## src/rtl/entry_pkg.sv

```systemverilog
// Shared definitions for the calculator operand-entry path: BCD constants,
// one-hot entry FSM encodings, debouncer button order and button priority decode.
package entry_pkg;

    localparam int DIGIT_WIDTH = 4;
    localparam logic [DIGIT_WIDTH-1:0] BCD_MAX = 4'd9;

    typedef enum logic [2:0] {
        ENTRY_IDLE = 3'b001,
        ENTRY_EDIT = 3'b010,
        ENTRY_HOLD = 3'b100
    } entry_state_t;

    // Bit order of the debouncer/decoder button bus
    localparam int BTN_UP    = 0;
    localparam int BTN_DOWN  = 1;
    localparam int BTN_LEFT  = 2;
    localparam int BTN_RIGHT = 3;
    localparam int BTN_MID   = 4;
    localparam int NUM_BTNS  = 5;

    typedef enum logic [2:0] {
        ACT_NONE,
        ACT_UP,
        ACT_DOWN,
        ACT_LEFT,
        ACT_RIGHT,
        ACT_MID
    } btn_act_t;

    // Only the highest-priority pressed button acts: up > down > left > right > mid
    function automatic btn_act_t decode_btn(input logic [NUM_BTNS-1:0] btns);
        if (btns[BTN_UP])         return ACT_UP;
        else if (btns[BTN_DOWN])  return ACT_DOWN;
        else if (btns[BTN_LEFT])  return ACT_LEFT;
        else if (btns[BTN_RIGHT]) return ACT_RIGHT;
        else if (btns[BTN_MID])   return ACT_MID;
        else                      return ACT_NONE;
    endfunction

endpackage

```

## src/rtl/bcd_digit_cnt.sv

```systemverilog
// Single BCD digit that steps mod 10 up or down when enabled, with synchronous clear.
module bcd_digit_cnt
    import entry_pkg::*;
(
    input  logic                   clk,
    input  logic                   rst,
    input  logic                   clr,
    input  logic                   en,
    input  logic                   up,
    output logic [DIGIT_WIDTH-1:0] digit
);

    logic [DIGIT_WIDTH-1:0] digit_reg;

    // The >= compare keeps the digit inside 0..9 even from an illegal value
    always_ff @(posedge clk) begin
        if (rst || clr) begin
            digit_reg <= '0;
        end else if (en) begin
            if (up)
                digit_reg <= (digit_reg >= BCD_MAX) ? '0 : digit_reg + 4'd1;
            else
                digit_reg <= (digit_reg == '0) ? BCD_MAX : digit_reg - 4'd1;
        end
    end

    assign digit = digit_reg;

endmodule

```

## src/rtl/operand_entry.sv

```systemverilog
// Operand-entry controller: builds NUM_OPERANDS signed BCD operands from button pulses
// and offers them through a valid/ready handshake. Define ENTRY_SIGN_EN for the sign field.
module operand_entry
    import entry_pkg::*;
#(
    parameter int NUM_DIGITS   = 3,
    parameter int NUM_OPERANDS = 2
) (
    input  logic clk,
    input  logic rst,
    input  logic entry_start,
    input  logic entry_abort,
    input  logic btn_up,
    input  logic btn_down,
    input  logic btn_left,
    input  logic btn_right,
    input  logic btn_mid,
    output logic entry_busy,
    output logic [((NUM_OPERANDS > 1) ? $clog2(NUM_OPERANDS) : 1)-1:0] cur_operand,
    output logic [$clog2(NUM_DIGITS+1)-1:0]                           cur_pos,
    output logic [NUM_DIGITS*DIGIT_WIDTH-1:0]                         edit_digits,
    output logic                                                      edit_sign,
    output logic [NUM_OPERANDS*NUM_DIGITS*DIGIT_WIDTH-1:0]            ops_digits,
    output logic [NUM_OPERANDS-1:0]                                   ops_sign,
    output logic                                                      ops_valid,
    input  logic                                                      ops_ready
);

    localparam int OP_W  = (NUM_OPERANDS > 1) ? $clog2(NUM_OPERANDS) : 1;
    localparam int POS_W = $clog2(NUM_DIGITS+1);
    localparam int DW    = NUM_DIGITS*DIGIT_WIDTH;
`ifdef ENTRY_SIGN_EN
    localparam logic [POS_W-1:0] TOP_POS = POS_W'(NUM_DIGITS);
`else
    localparam logic [POS_W-1:0] TOP_POS = POS_W'(NUM_DIGITS-1);
`endif
    localparam logic [OP_W-1:0] LAST_OP = OP_W'(NUM_OPERANDS-1);

    entry_state_t state_reg, state_next;
    logic [POS_W-1:0] cur_pos_reg, cur_pos_next;
    logic [OP_W-1:0]  cur_operand_reg, cur_operand_next;
    logic [DW-1:0]    edit_digits_w;
    logic             edit_sign_reg;
    logic [NUM_OPERANDS*DW-1:0] ops_digits_reg;

    logic [NUM_BTNS-1:0] btns;
    btn_act_t act, edit_act;
    logic in_idle, in_edit, in_hold;
    logic begin_hit, abort_hit, commit, is_last, next_operand, edit_clr, step, step_up;

    assign btns[BTN_UP]    = btn_up;
    assign btns[BTN_DOWN]  = btn_down;
    assign btns[BTN_LEFT]  = btn_left;
    assign btns[BTN_RIGHT] = btn_right;
    assign btns[BTN_MID]   = btn_mid;
    assign act = decode_btn(btns);

    assign in_idle = (state_reg == ENTRY_IDLE);
    assign in_edit = (state_reg == ENTRY_EDIT);
    assign in_hold = (state_reg == ENTRY_HOLD);

    // Abort outranks every button, so buttons only act in EDIT without abort
    assign begin_hit    = in_idle && entry_start;
    assign abort_hit    = entry_abort && (in_edit || in_hold);
    assign edit_act     = (in_edit && !entry_abort) ? act : ACT_NONE;
    assign is_last      = (cur_operand_reg == LAST_OP);
    assign commit       = (edit_act == ACT_MID);
    assign next_operand = commit && !is_last;
    assign edit_clr     = begin_hit || abort_hit || next_operand;
    assign step         = (edit_act == ACT_UP) || (edit_act == ACT_DOWN);
    assign step_up      = (edit_act == ACT_UP);

    always_ff @(posedge clk) begin
        if (rst) begin
            state_reg       <= ENTRY_IDLE;
            cur_pos_reg     <= '0;
            cur_operand_reg <= '0;
        end else begin
            state_reg       <= state_next;
            cur_pos_reg     <= cur_pos_next;
            cur_operand_reg <= cur_operand_next;
        end
    end

    always_comb begin
        state_next       = state_reg;
        cur_pos_next     = cur_pos_reg;
        cur_operand_next = cur_operand_reg;
        case (state_reg)
            ENTRY_IDLE: if (entry_start) state_next = ENTRY_EDIT;
            ENTRY_EDIT: begin
                if (entry_abort)          state_next = ENTRY_IDLE;
                else if (commit && is_last) state_next = ENTRY_HOLD;
            end
            ENTRY_HOLD: if (entry_abort || ops_ready) state_next = ENTRY_IDLE;
            default:    state_next = ENTRY_IDLE;
        endcase

        if (begin_hit || abort_hit) begin
            cur_pos_next     = '0;
            cur_operand_next = '0;
        end else if (next_operand) begin
            cur_pos_next     = '0;
            cur_operand_next = cur_operand_reg + OP_W'(1);
        end else if (edit_act == ACT_LEFT) begin
            if (cur_pos_reg < TOP_POS) cur_pos_next = cur_pos_reg + POS_W'(1);
        end else if (edit_act == ACT_RIGHT) begin
            if (cur_pos_reg != '0) cur_pos_next = cur_pos_reg - POS_W'(1);
        end
    end

    for (genvar gi = 0; gi < NUM_DIGITS; gi++) begin : g_digit
        bcd_digit_cnt u_digit (
            .clk   (clk),
            .rst   (rst),
            .clr   (edit_clr),
            .en    (step && (cur_pos_reg == POS_W'(gi))),
            .up    (step_up),
            .digit (edit_digits_w[gi*DIGIT_WIDTH +: DIGIT_WIDTH])
        );
    end

`ifdef ENTRY_SIGN_EN
    logic [NUM_OPERANDS-1:0] ops_sign_reg;

    always_ff @(posedge clk) begin
        if (rst || edit_clr)
            edit_sign_reg <= 1'b0;
        else if (step && (cur_pos_reg == POS_W'(NUM_DIGITS)))
            edit_sign_reg <= ~edit_sign_reg;
    end

    always_ff @(posedge clk) begin
        if (rst) begin
            ops_sign_reg <= '0;
        end else begin
            for (int i = 0; i < NUM_OPERANDS; i++)
                if (commit && (cur_operand_reg == OP_W'(i)))
                    ops_sign_reg[i] <= edit_sign_reg;
        end
    end

    assign ops_sign = ops_sign_reg;
`else
    assign edit_sign_reg = 1'b0;
    assign ops_sign      = '0;
`endif

    // Committed slots persist across abort; only reset clears them
    always_ff @(posedge clk) begin
        if (rst) begin
            ops_digits_reg <= '0;
        end else begin
            for (int i = 0; i < NUM_OPERANDS; i++)
                if (commit && (cur_operand_reg == OP_W'(i)))
                    ops_digits_reg[i*DW +: DW] <= edit_digits_w;
        end
    end

    assign entry_busy  = in_edit;
    assign ops_valid   = in_hold;
    assign cur_pos     = cur_pos_reg;
    assign cur_operand = cur_operand_reg;
    assign edit_digits = edit_digits_w;
    assign edit_sign   = edit_sign_reg;
    assign ops_digits  = ops_digits_reg;

endmodule

```

## config.mk

```make
export PLATFORM = ihp-sg13g2
export DESIGN_NAME = operand_entry
export DESIGN_NICKNAME = d
export VERILOG_FILES = /design/src/rtl/entry_pkg.sv /design/src/rtl/bcd_digit_cnt.sv /design/src/rtl/operand_entry.sv
export SDC_FILE = /design/constraint.sdc
export NUM_CORES = 1
export LEC_CHECK = 0
export BUFFER_PORTS_ARGS = -buffer_cell sg13g2_buf_2
export CAP_MARGIN = 5
export CORE_MARGIN = 22
export CORE_UTILIZATION = 55
export CTS_BUF_LIST = sg13g2_buf_8
export DETAILED_ROUTE_END_ITERATION = 8
export GPL_ROUTABILITY_DRIVEN = 0
export PLACE_DENSITY = 0.83
export SETUP_SLACK_MARGIN = 0.05
export SYNTH_ARGS = -nofsm -noshare
export SYNTH_HDL_FRONTEND = slang
export SYNTH_SLANG_ARGS = --single-unit
```

## constraint.sdc

```tcl
create_clock -name clk -period 1.95 [get_ports clk]
set_clock_uncertainty 0.15 [all_clocks]
set_input_delay 0.2925 -clock clk [delete_from_list [all_inputs] [get_ports clk]]
set_output_delay 0.2925 -clock clk [all_outputs]
set_load 0.02 [all_outputs]
```

Yosys cells after proc, flatten, opt, wreduce, memory -nomap -nowiden:

Cells that the tools add are included.

* bits in registers: 42
* latch bits: 0
* bits in writable memories: 0
* memory bits (read-only): 0
* input port bits: 10
* output and inout port bits: 44
* logic and storage cells: 88
* memories kept: 0

* add/sub/neg operators: 9
* multipliers: 0
* divide/modulo/power cells: 0
* order comparisons: 4
* equality and inequality tests: 14
* shift operators: 0
* mux-type cells: 24
* bitwise logic cells: 1
* reductions and logical operators: 28

Operators with widths (count)
* $mux W4: 9
* $mux W3: 10
* $add A4 B1 Y4 const B: 3
* $ge A4 B4 Y1 const B: 3
* $logic_not A4 Y1: 3
* $sub A4 B1 Y4 const B: 3
* $eq A3 B2 Y1 const B: 3
* $eq A3 B3 Y1 const B: 3
* $logic_and A1 B1 Y1: 9
* $pmux W3 S3: 1
* $mux W2: 4
* $eq A3 B1 Y1 const B: 2
* $logic_or A1 B1 Y1: 6
* $reduce_and A3 Y1: 2
* $reduce_bool A2 Y1: 3
* $ne A2 B1 Y1 const B: 2
* $ne A3 B2 Y1 const B: 1
* $reduce_or A3 Y1: 1
* $add A2 B1 Y2 const B: 1
* $eq A2 B1 Y1 const B: 1
* $eq A2 B2 Y1 const B: 1
* $logic_not A1 Y1: 2
* $logic_not A2 Y1: 1
* $lt A2 B2 Y1 const B: 1
* 5 further kinds: 5

Longest topological paths before layout:

Gate-level depths: netlist of the first run.

* depth in word-level cells: 11
* mapped depth: 7
* depth with buffers taken out: 5

Modules after synthesis:

Synthesis of the first run repeated with hierarchy kept, for this count alone.

* cells, all modules: 305
* area total of the unflattened synthesis: 4691.9 µm²

Modules (own cells, without submodules)
* operand_entry: times used 1, cells an instance 179, area each 2895.7 µm², seq. area each 1469.7 µm²
* bcd_digit_cnt: times used 3, cells an instance 42, area each 598.7 µm², seq. area each 196.0 µm²

Least setup slack after synthesis of the first run:

OpenSTA, ideal clock, no wires.

* path type: input-to-reg
* start: in btn_down
* end: reg g_digit[2].u_digit.digit_reg[3]
* setup time: 0.133 ns
* data arrival time: 1.045 ns
* data required time: 1.667 ns
* slack: 0.622 ns
* stages: 6
* path buffers: 1
* cells stage by stage: nor3_2 -> nand4_1 -> nand2b_2 -> nand2_2 -> buf_8 -> a221oi_1

* word-level cells in the longest chain between the ends: 7
* elaborated cells on any way between the ends: 12
* those cells by class: eq/ne (3); mux (4); reduce/logical (5)

Ends and longest elaborated chain
* from (decl): RTL line operand_entry.sv:14 `input logic btn_down,`
* $mux W3 *: RTL line entry_pkg.sv:34 `else if (btns[BTN_DOWN]) return ACT_DOWN;`
* $mux W3 *: RTL line entry_pkg.sv:33 `if (btns[BTN_UP]) return ACT_UP;`
* $mux W3 *: RTL line operand_entry.sv:65 `assign edit_act = (in_edit && !entry_abort) ? act : ACT_NONE;`
* $eq A3 B3 Y1: RTL line operand_entry.sv:67 `assign commit = (edit_act == ACT_MID);`
* $logic_and A1 B1 Y1: RTL line operand_entry.sv:68 `assign next_operand = commit && !is_last;`
* $logic_or A1 B1 Y1: RTL line operand_entry.sv:69 `assign edit_clr = begin_hit || abort_hit || next_operand;`
* $logic_or A1 B1 Y1: RTL line bcd_digit_cnt.sv:17 `if (rst || clr) begin`
* to (signal assigned): RTL line bcd_digit_cnt.sv:21 `digit_reg <= (digit_reg >= BCD_MAX) ? '0 : digit_reg + 4'd1;`
* to (signal assigned): RTL line bcd_digit_cnt.sv:23 `digit_reg <= (digit_reg == '0) ? BCD_MAX : digit_reg - 4'd1;`
* to (decl): RTL line bcd_digit_cnt.sv:13 `logic [DIGIT_WIDTH-1:0] digit_reg;`

Mark *: on every way between the ends. The rest lies on a longest branch, timed or not.
A chain may end at the register's enable or synchronous reset.

Final worst setup path of the first run:

* start: reg state_reg[1]
* end: reg ops_digits_reg[18] (netlist: ops_digits[18])

* word-level cells in the longest chain between the ends: 5

Ends and longest elaborated chain
* from (decl): RTL line operand_entry.sv:39 `entry_state_t state_reg, state_next;`
* from (signal assigned): RTL line operand_entry.sv:79 `state_reg <= state_next;`
* $eq A3 B2 Y1: RTL line operand_entry.sv:59 `assign in_edit = (state_reg == ENTRY_EDIT);`
* $logic_and A1 B1 Y1: RTL line operand_entry.sv:65
* $mux W3: RTL line operand_entry.sv:65
* $eq A3 B3 Y1: RTL line operand_entry.sv:67
* $logic_and A1 B1 Y1: RTL line operand_entry.sv:155 `if (commit && (cur_operand_reg == OP_W'(i)))`
* to (signal, indexed assignment): RTL line operand_entry.sv:156 `ops_digits_reg[i*DW +: DW] <= edit_digits_w;`
* to (decl): RTL line operand_entry.sv:44 `logic [NUM_OPERANDS*DW-1:0] ops_digits_reg;`

Every way passes these cells.

==> results.toml, run 1 <==
[clocking]
clkSinkCount = 42
clk_pin_slew_worst_paths_ns = 0.03
htree_levels = 3
cts_hold_buffers = 0
root_buffer = "buf_8"
cts-buffers-inserted = 9
post_cts_resized = 0
clock_latency_ns = 0.17
cts_setup_buffers = 0
cts_tree = "built"
clockBufferDepth = 2

[timing]
period_needed_ns = 1.630
finalSetupViolCount = 0
relSlewSlack = 0.8574
drv_fanout = 0
max_slew.worst_pin.slew_ns = 0.3576
hold_violations = 0
finalSetupTns_ns = 0
fmax_ghz = 0.6135
period_share = 0.8359
finalWorstSetupSlack_ns = 0.3200
whs_ns = 0.1461
slew_viol_final = 0
rsz0062_at_grt = "no"

[floorplan]
die_y_um = 134.4
io_pins = 54
initial_utilization = 0.5726
die_w_um = 134.4
placementRows = 23
core_area_um2 = 7845
taps = 0
die_area_um2 = 18060

[critical_path]
setup.worst_path.end_class = "flip-flop"
path_class = "reg -> reg"
cp.arrival_ns = 1.52
required_ns = 1.84
cp-start-kind = "flip-flop"
critical_path_peak_fanout = 7

[final_layout]
largest_reg_flops = 24
seqCellArea_um2 = 2058
nNetsFinal = 415
multiInputGateArea_um2 = 2117
layout-drive-gt1-share = 0.1736
fin_util = 0.6924
syn_to_final_growth_pct = 20.92
diodes = 0
fin_area_um2 = 5432
fill_cells = 398

[status]
status = "finished, final reports clean"

[pwr]
p_seq_frac = 0.635
power-per-cell-area_nw_per_um2 = 342.8
p_clk_frac = 0.313
netSwitchingFraction = 0.1642
switchingPower_uw = 305.8
leakagePower_nw = 175.2
cellInternalPower_mw = 1.556
combPwrFrac = 0.052
vdd.ir_drop.worst_v = 0.007460

[place]
port-buffer-count = 50
dpl_cell_area_um2 = 5187
place_hpwl_um = 7265
dp_slack_ns = 0.2484

[synthesis]
syn_area_um2 = 4492
ys_ff_latch = 42
yosysTopAreaCell = "dfrbpq_1"
ys_seq_area_frac = 0.4580
synthCells = 300
synthFlopType = "dfrbpq_1"
synth_cell_type_count = 37
yosysWarnings = 1
synth_top_area_share = 0.4580
syn_area_per_cell_um2 = 14.97
synthTopCellsByArea = "dfrbpq_1 46%, nand2_1 8.6%, a21oi_1 8.1%, o21ai_1 2.6%, nor2_1 2.6%"

[drt]
via_per_inst = 5.736
wl_um = 9067
routedWlPerCell_um = 22.17
drc = 0
via_count = 2346
wl_metal3_um = 3975
drtIter0Drc = 133
routed-wl-metal4_um = 451
wl_metal2_um = 4625
drtAntennaViolNets = 0
drt_pass1_iterations = 4

[job]
cap_violations = 0

[grt]
grt_pass1_vias = 2284
grt_max_degree = 9
grt_pass1_wl_um = 14270
grt_usage = 0.07052
overflow = 0
antenna_found_initial = 0

[worst_hold_path]
hold_path.class = "reg -> reg"
[metrics by stage]
stage               power, mW  instances
floorplan               1.265        343
global placement        1.285        394
detailed placement      1.288        394
CTS                     1.871        409
global route            1.915        409
finish                  1.862        409
[worst max-delay path: stages, from the launching register on]
cell      delay, ns
dfrbpq_1       0.25
nor2b_2        0.18
nand4_1        0.32
nor2_2         0.24
buf_1          0.19
nand2_1        0.08
a21oi_1        0.09
[layout make-up]
| cell class | instances | share of cell area |
|---|---|---|
| timing repair buffer | 75 | 0.1172 |
| tie | 45 | 0.06012 |
| multi-input combinational | 223 | 0.3898 |
| sequential | 42 | 0.3788 |
| clock inverter | 6 | 0.006012 |
| clock buffer | 9 | 0.03908 |
| inverter | 9 | 0.009018 |
[metal layers]
metal   part of all wire  up-vias  global-route usage
Metal5            0.0015        -                   0
Metal1                 -     1225                   -
Metal3              0.44       67              0.1070
Metal2              0.51     1051              0.1850
Metal4             0.050        3                   0
[kinds of logic (layout without fill, tap and decap cells)]
| logic type | Yosys count | after routing | share of synthesized area |
|---|---|---|---|
| AND/OR/NAND/NOR | 152 | 152 | 0.3053 |
| AO/OA/AOI/OAI | 63 | 63 | 0.1369 |
| flip-flops | 42 | 42 | 0.4580 |
| buffers and inverters | 33 | 99 | 0.06745 |
| XOR/XNOR | 4 | 4 | 0.01292 |
| multiplexers | 4 | 4 | 0.01616 |
| other | 2 | 45 | 0.003231 |
[layout by cell type (no fill, tap or decap), types with 6 or more instances in the layout]
| cell type | count |
|---|---|
| nand2_1 | 53 |
| buf_2 | 51 |
| dfrbpq_1 | 42 |
| tiehi | 42 |
| a21oi_1 | 40 |
| buf_1 | 24 |
| nor2_1 | 16 |
| inv_1 | 15 |
| o21ai_1 | 13 |
| nor3_1 | 12 |
| nand2b_1 | 11 |
| nand3_1 | 9 |
| buf_8 | 9 |
| and2_1 | 8 |
| and3_1 | 7 |
| or2_1 | 6 |
| nor4_1 | 6 |
[power by group through the flow]
stage	clock, mW	combinational, mW	sequential, mW
after floorplan	0	0.0742	1.19
after global placement	0	0.0925	1.19
after detailed placement	0	0.0944	1.19
after CTS	0.593	0.0948	1.18
after global routing	0.624	0.108	1.18
final	0.583	0.0969	1.18
[synthesized netlist by cell type (5+ instances only)]
| master | number |
|---|---|
| nor4_1 | 6 |
| a21oi_1 | 40 |
| and3_1 | 7 |
| nand3_1 | 9 |
| nor2_1 | 16 |
| nand2b_1 | 11 |
| inv_1 | 9 |
| nor3_1 | 12 |
| nand2_1 | 53 |
| and2_1 | 8 |
| dfrbpq_1 | 42 |
| buf_1 | 13 |
| or2_1 | 6 |
| buf_2 | 5 |
| o21ai_1 | 13 |
[final timing paths]
| check | from | to | slack, ns | depth (start not counted) |
|---|---|---|---|---|
| worst min register to register | ops_digits[6]$_SDFFE_PP0P_ | ops_digits[6]$_SDFFE_PP0P_ | 0.15 | 2 |
| worst min-delay path | ops_digits[6]$_SDFFE_PP0P_ | ops_digits[6]$_SDFFE_PP0P_ | 0.15 | 2 |
| worst max register to register | state_reg[1]$_SDFFE_PP0P_ | ops_digits[18]$_SDFFE_PP0P_ | 0.32 | 6 |
| worst max-delay path | state_reg[1]$_SDFFE_PP0P_ | ops_digits[18]$_SDFFE_PP0P_ | 0.32 | 6 |
Power figures use the tool's default switching activity.
==> run 2: changes to the inputs <==
==> constraint.sdc (replaced) <==
create_clock -name clk -period 1.6 [get_ports clk]
set_clock_uncertainty 0.15 [all_clocks]
set_input_delay 0.24 -clock clk [delete_from_list [all_inputs] [get_ports clk]]
set_output_delay 0.24 -clock clk [all_outputs]
set_load 0.02 [all_outputs]
==> run 2 against run 1 <==
Effect of this change:
- sequential power increased by 22%
- clock power increased by 22%
- critical path depth up 1
- worst setup slack lost 0.16 ns
- highest routed layer is now Metal4
- cell area grew 1.3%
- core utilization up 0.88 points
- routed wire length decreased by 1.5%
- die area stayed put
- clock-buffer cell count unchanged
- largest power group unchanged
- flip-flop and latch count stayed put
- non-clock buffer count increased by 4
==> results.toml, run 2 (synthesis results as in run 1) <==
[status]
status = "finished, final reports clean"

[final_layout]
diodes = 0
syn_to_final_growth_pct = 22.46
multiInputGateArea_um2 = 2117
fill_cells = 406
largest_reg_flops = 24
mostFrequentLayoutCell = "nand2_1"
layoutNonFillerInstCount = 413
layout-drive-gt1-share = 0.1792
final_cell_mix = "53 x nand2_1, 51 x buf_2, 42 x dfrbpq_1, 42 x tiehi, 40 x a21oi_1"
fin_area_um2 = 5501
fin_util = 0.7012
nNetsFinal = 419
seqCellArea_um2 = 2058

[drt]
wl_metal2_um = 4803
via_count = 2315
wl_metal3_um = 3864
routed-wl-metal4_um = 266
drt_pass1_iterations = 4
drtAntennaViolNets = 0
wl_um = 8934
via_per_inst = 5.605
routedWlPerCell_um = 21.63
drtIter0Drc = 130
drc = 0

[clocking]
cts-buffers-inserted = 9
cts_tree = "built"
post_cts_resized = 0
clock_latency_ns = 0.17
cts_hold_buffers = 0
clk_pin_slew_worst_paths_ns = 0.03
root_buffer = "buf_8"
clkSinkCount = 42
clockBufferDepth = 2
cts_setup_buffers = 0
htree_levels = 3

[timing]
relSlewSlack = 0.8481
slew_viol_final = 0
finalWorstSetupSlack_ns = 0.1640
fmax_ghz = 0.6964
period_share = 0.8975
finalSetupViolCount = 0
max_slew.worst_pin.slew_ns = 0.3809
rsz0062_at_grt = "yes"
period_needed_ns = 1.436
finalSetupTns_ns = 0
hold_violations = 0
drv_fanout = 0

[pwr]
power-per-cell-area_nw_per_um2 = 412.7
vdd.ir_drop.worst_v = 0.004774
leakagePower_nw = 170.8

[critical_path]
required_ns = 1.50
setup.worst_path.end_class = "flip-flop"
cp-start-kind = "flip-flop"
path_class = "reg -> reg"
critical_path_peak_fanout = 8
cp.arrival_ns = 1.33

[grt]
grt_usage = 0.06995
overflow = 0
grt_pass1_wl_um = 14040
grt_max_degree = 9
grt_pass1_vias = 2224
antenna_found_initial = 0

[place]
place_inst = 396
place_hpwl_um = 7012
dpl_cell_area_um2 = 5242
dp_slack_ns = 0.1139
port-buffer-count = 50

[worst_hold_path]
hold_path.class = "in -> reg"

[floorplan]
placementRows = 23
io_pins = 54
die_w_um = 134.4
taps = 0
die_area_um2 = 18060
core_area_um2 = 7845
initial_utilization = 0.5726
die_y_um = 134.4

[job]
cap_violations = 0
==> run 2: path summary, 6_finish.rpt <==
| path | endpoint | slack [ns] | from | cells past startpoint |
|---|---|---|---|---|
| setup / recovery | ops_digits[19]$_SDFFE_PP0P_ | 0.16 | state_reg[1]$_SDFFE_PP0P_ | 7 |
| hold / removal | ops_digits[21]$_SDFFE_PP0P_ | 0.1 | rst | 2 |
| setup reg to reg | ops_digits[19]$_SDFFE_PP0P_ | 0.16 | state_reg[1]$_SDFFE_PP0P_ | 7 |
| hold reg to reg | ops_digits[7]$_SDFFE_PP0P_ | 0.14 | ops_digits[7]$_SDFFE_PP0P_ | 2 |
==> run 2: area by class of cell <==
cell class | instances | share of cell area
Inverter | 9 | 0.008905
Multi-Input combinational cell | 223 | 0.3849
Sequential cell | 42 | 0.3740
Timing Repair Buffer | 79 | 0.1283
Tie cell | 45 | 0.05937
Clock inverter | 6 | 0.005937
Clock buffer | 9 | 0.03859
==> run 2: power breakdown <==
part	switching, mW	internal [mW]
sequential	0.00908	1.43
clock	0.285	0.424
combinational	0.0783	0.0417
total	0.372	1.90
==> run 2: through the flow <==
stage	power (mW)	hold WS, ns
after floorplan	1.542	0.1770
after global placement	1.570	0.1287
after detailed placement	1.571	0.1355
after CTS	2.279	0.09593
after global routing	2.335	0.1028
final	2.270	0.09791
==> run 2: routing by layer <==
metal / global-route usage / share of wire / vias to the layer above
Metal1: - / - / 1231
Metal2: 0.1845 / 0.54 / 1033
Metal3: 0.1054 / 0.43 / 51
Metal4: 0 / 0.030 / 0
Metal5: 0 / 0 / -
==> run 2: worst max-delay path: stages (launching register included) <==
cell      delay, ns
dfrbpq_1       0.24
nor2b_2        0.18
nand4_1        0.16
buf_1          0.14
or2_1          0.20
buf_4          0.13
nand2_1        0.05
a21oi_1        0.06
==> run 3: changes to the inputs <==
--- a/config.mk
+++ b/config.mk
@@ -12,7 +12,7 @@
 export CTS_BUF_LIST = sg13g2_buf_8
 export DETAILED_ROUTE_END_ITERATION = 8
 export GPL_ROUTABILITY_DRIVEN = 0
-export PLACE_DENSITY = 0.83
+export PLACE_DENSITY = 0.81
 export SETUP_SLACK_MARGIN = 0.05
 export SYNTH_ARGS = -nofsm -noshare
 export SYNTH_HDL_FRONTEND = slang
==> run 3 against run 2 <==
Effect of this change:
- clock power decreased by 1%
- fmax decreased by 0.16%
- cell area up 0.49%
- first-iteration DRC count shrank 31%
- flip-flop and latch count unchanged
- combinational power increased by 3%
- global-route usage grew 0.30 points
- via count up 2.2%
- clock-buffer cell count did not move
- critical path depth stayed put
- critical path type unchanged
==> results.toml, run 3 (synthesis results as in run 1) <==
[final_layout]
mostFrequentLayoutCell = "nand2_1"
syn_to_final_growth_pct = 23.06
layout-drive-gt1-share = 0.1779
fin_util = 0.7047
seqCellArea_um2 = 2058
diodes = 0
final_cell_mix = "53 x nand2_1, 50 x buf_2, 42 x dfrbpq_1, 42 x tiehi, 40 x a21oi_1"
multiInputGateArea_um2 = 2117
nNetsFinal = 422
fin_area_um2 = 5528
largest_reg_flops = 24
fill_cells = 408

[drt]
via_count = 2365
top_layer_used = "Metal4"
drtAntennaViolNets = 0
via_per_inst = 5.685
wl_um = 9060
drt_pass1_iterations = 4
routedWlPerCell_um = 21.78
wl_metal2_um = 4852
wl_metal3_um = 3841
routed-wl-metal4_um = 365
drc = 0
drtIter0Drc = 90

[place]
dp_slack_ns = 0.1072
dpl_cell_area_um2 = 5262
port-buffer-count = 50
place_hpwl_um = 7181

[critical_path]
setup.worst_path.end_class = "flip-flop"
reg2regPathDepth = 7
required_ns = 1.50
cp.arrival_ns = 1.34
r2r_slack_ns = 0.16
critical_path_peak_fanout = 8
r2r_end = "g_digit[1].u_digit.digit[2]$_SDFFE_PP0P_"
critPathLaunch = "state_reg[1]$_SDFFE_PP0P_"
cp-start-kind = "flip-flop"
path_class = "reg -> reg"
rr_startpoint = "state_reg[1]$_SDFFE_PP0P_"

[pwr]
vdd.ir_drop.worst_v = 0.005320
leakagePower_nw = 167.4
total_power_mw = 2.267
power-per-cell-area_nw_per_um2 = 410.0

[timing]
period_share = 0.8989
fmax_ghz = 0.6953
rsz0062_at_grt = "no"
drv_fanout = 0
max_slew.worst_pin.slew_ns = 0.3268
slew_viol_final = 0
period_needed_ns = 1.438
finalWorstSetupSlack_ns = 0.1617
finalSetupViolCount = 0
hold_violations = 0
relSlewSlack = 0.8697
finalSetupTns_ns = 0

[floorplan]
initial_utilization = 0.5726
die_w_um = 134.4
io_pins = 54
die_area_um2 = 18060
core_area_um2 = 7845
die_y_um = 134.4
placementRows = 23
taps = 0

[clocking]
cts_hold_buffers = 0
root_buffer = "buf_8"
clock_latency_ns = 0.17
htree_levels = 3
post_cts_resized = 0
cts_setup_buffers = 0
cts-buffers-inserted = 9
clockBufferDepth = 2
clkSinkCount = 42
cts_tree = "built"
clk_pin_slew_worst_paths_ns = 0.03

[grt]
grt_max_degree = 9
grt_usage = 0.07292
overflow = 0
grt_pass1_vias = 2353
grt_pass1_wl_um = 14690
antenna_found_initial = 0

[worst_hold_path]
hold_path.class = "in -> reg"
min_from = "rst"
min_to = "ops_digits[0]$_SDFFE_PP0P_"
hold_path_depth = 2

[job]
cap_violations = 0

[status]
status = "finished, final reports clean"
==> run 3: cell count changes in the layout (fill, tap and decap cells not counted) <==
cell,delta
buf_1,+3
buf_2,-1
buf_4,+1
==> run 3: how the worst max path moves through the flow <==
| stage | slack (ns) | depth (start not counted) | end |
|---|---|---|---|
| final | 0.16 | 7 | g_digit[1].u_digit.digit[2]$_SDFFE_PP0P_ |
| after global routing | 0.08 | 7 | ops_digits[6]$_SDFFE_PP0P_ |
| after CTS | 0.15 | 7 | ops_digits[22]$_SDFFE_PP0P_ |
| after detailed placement | 0.11 | 8 | ops_digits[22]$_SDFFE_PP0P_ |
| after global placement | 0.17 | 7 | ops_digits[10]$_SDFFE_PP0P_ |
| after floorplan | 0.32 | 6 | g_digit[2].u_digit.digit[3]$_SDFFE_PP0P_ |
==> run 3: layout make-up <==
cell class	count	share of cell area
Multi-Input combinational cell	223	0.3830
Sequential cell	42	0.3722
Timing Repair Buffer	82	0.1326
Tie cell	45	0.05907
Clock buffer	9	0.03840
Inverter	9	0.008861
Clock inverter	6	0.005907
==> run 3: critical path, cell delays in order (launching register included) <==
cell and delay, ns:
dfrbpq_1 0.24, nor2b_2 0.17, buf_1 0.10, and3_1 0.24
buf_1 0.15, and3_1 0.13, o21ai_1 0.07, a21oi_1 0.07
==> run 3: where the power goes <==
group,switching (mW),internal [mW],total (mW)
clock,0.277,0.424,0.702
sequential,0.00909,1.43,1.44
combinational,0.0794,0.0444,0.124
total,0.366,1.90,2.27
==> run 3: metrics by stage <==
| stage | hold slack (ns) | std cells |
|---|---|---|
| after floorplan | 0.1770 | 343 |
| after global placement | 0.1324 | 398 |
| after detailed placement | 0.1352 | 398 |
| after CTS | 0.07518 | 413 |
| after global routing | 0.07718 | 416 |
| final | 0.08057 | 416 |
==> run 3: routing by layer <==
layer   up-vias  GRT usage
Metal1     1239          -
Metal5        -          0
Metal2     1057     0.1978
Metal3       69     0.1058
Metal4        0          0
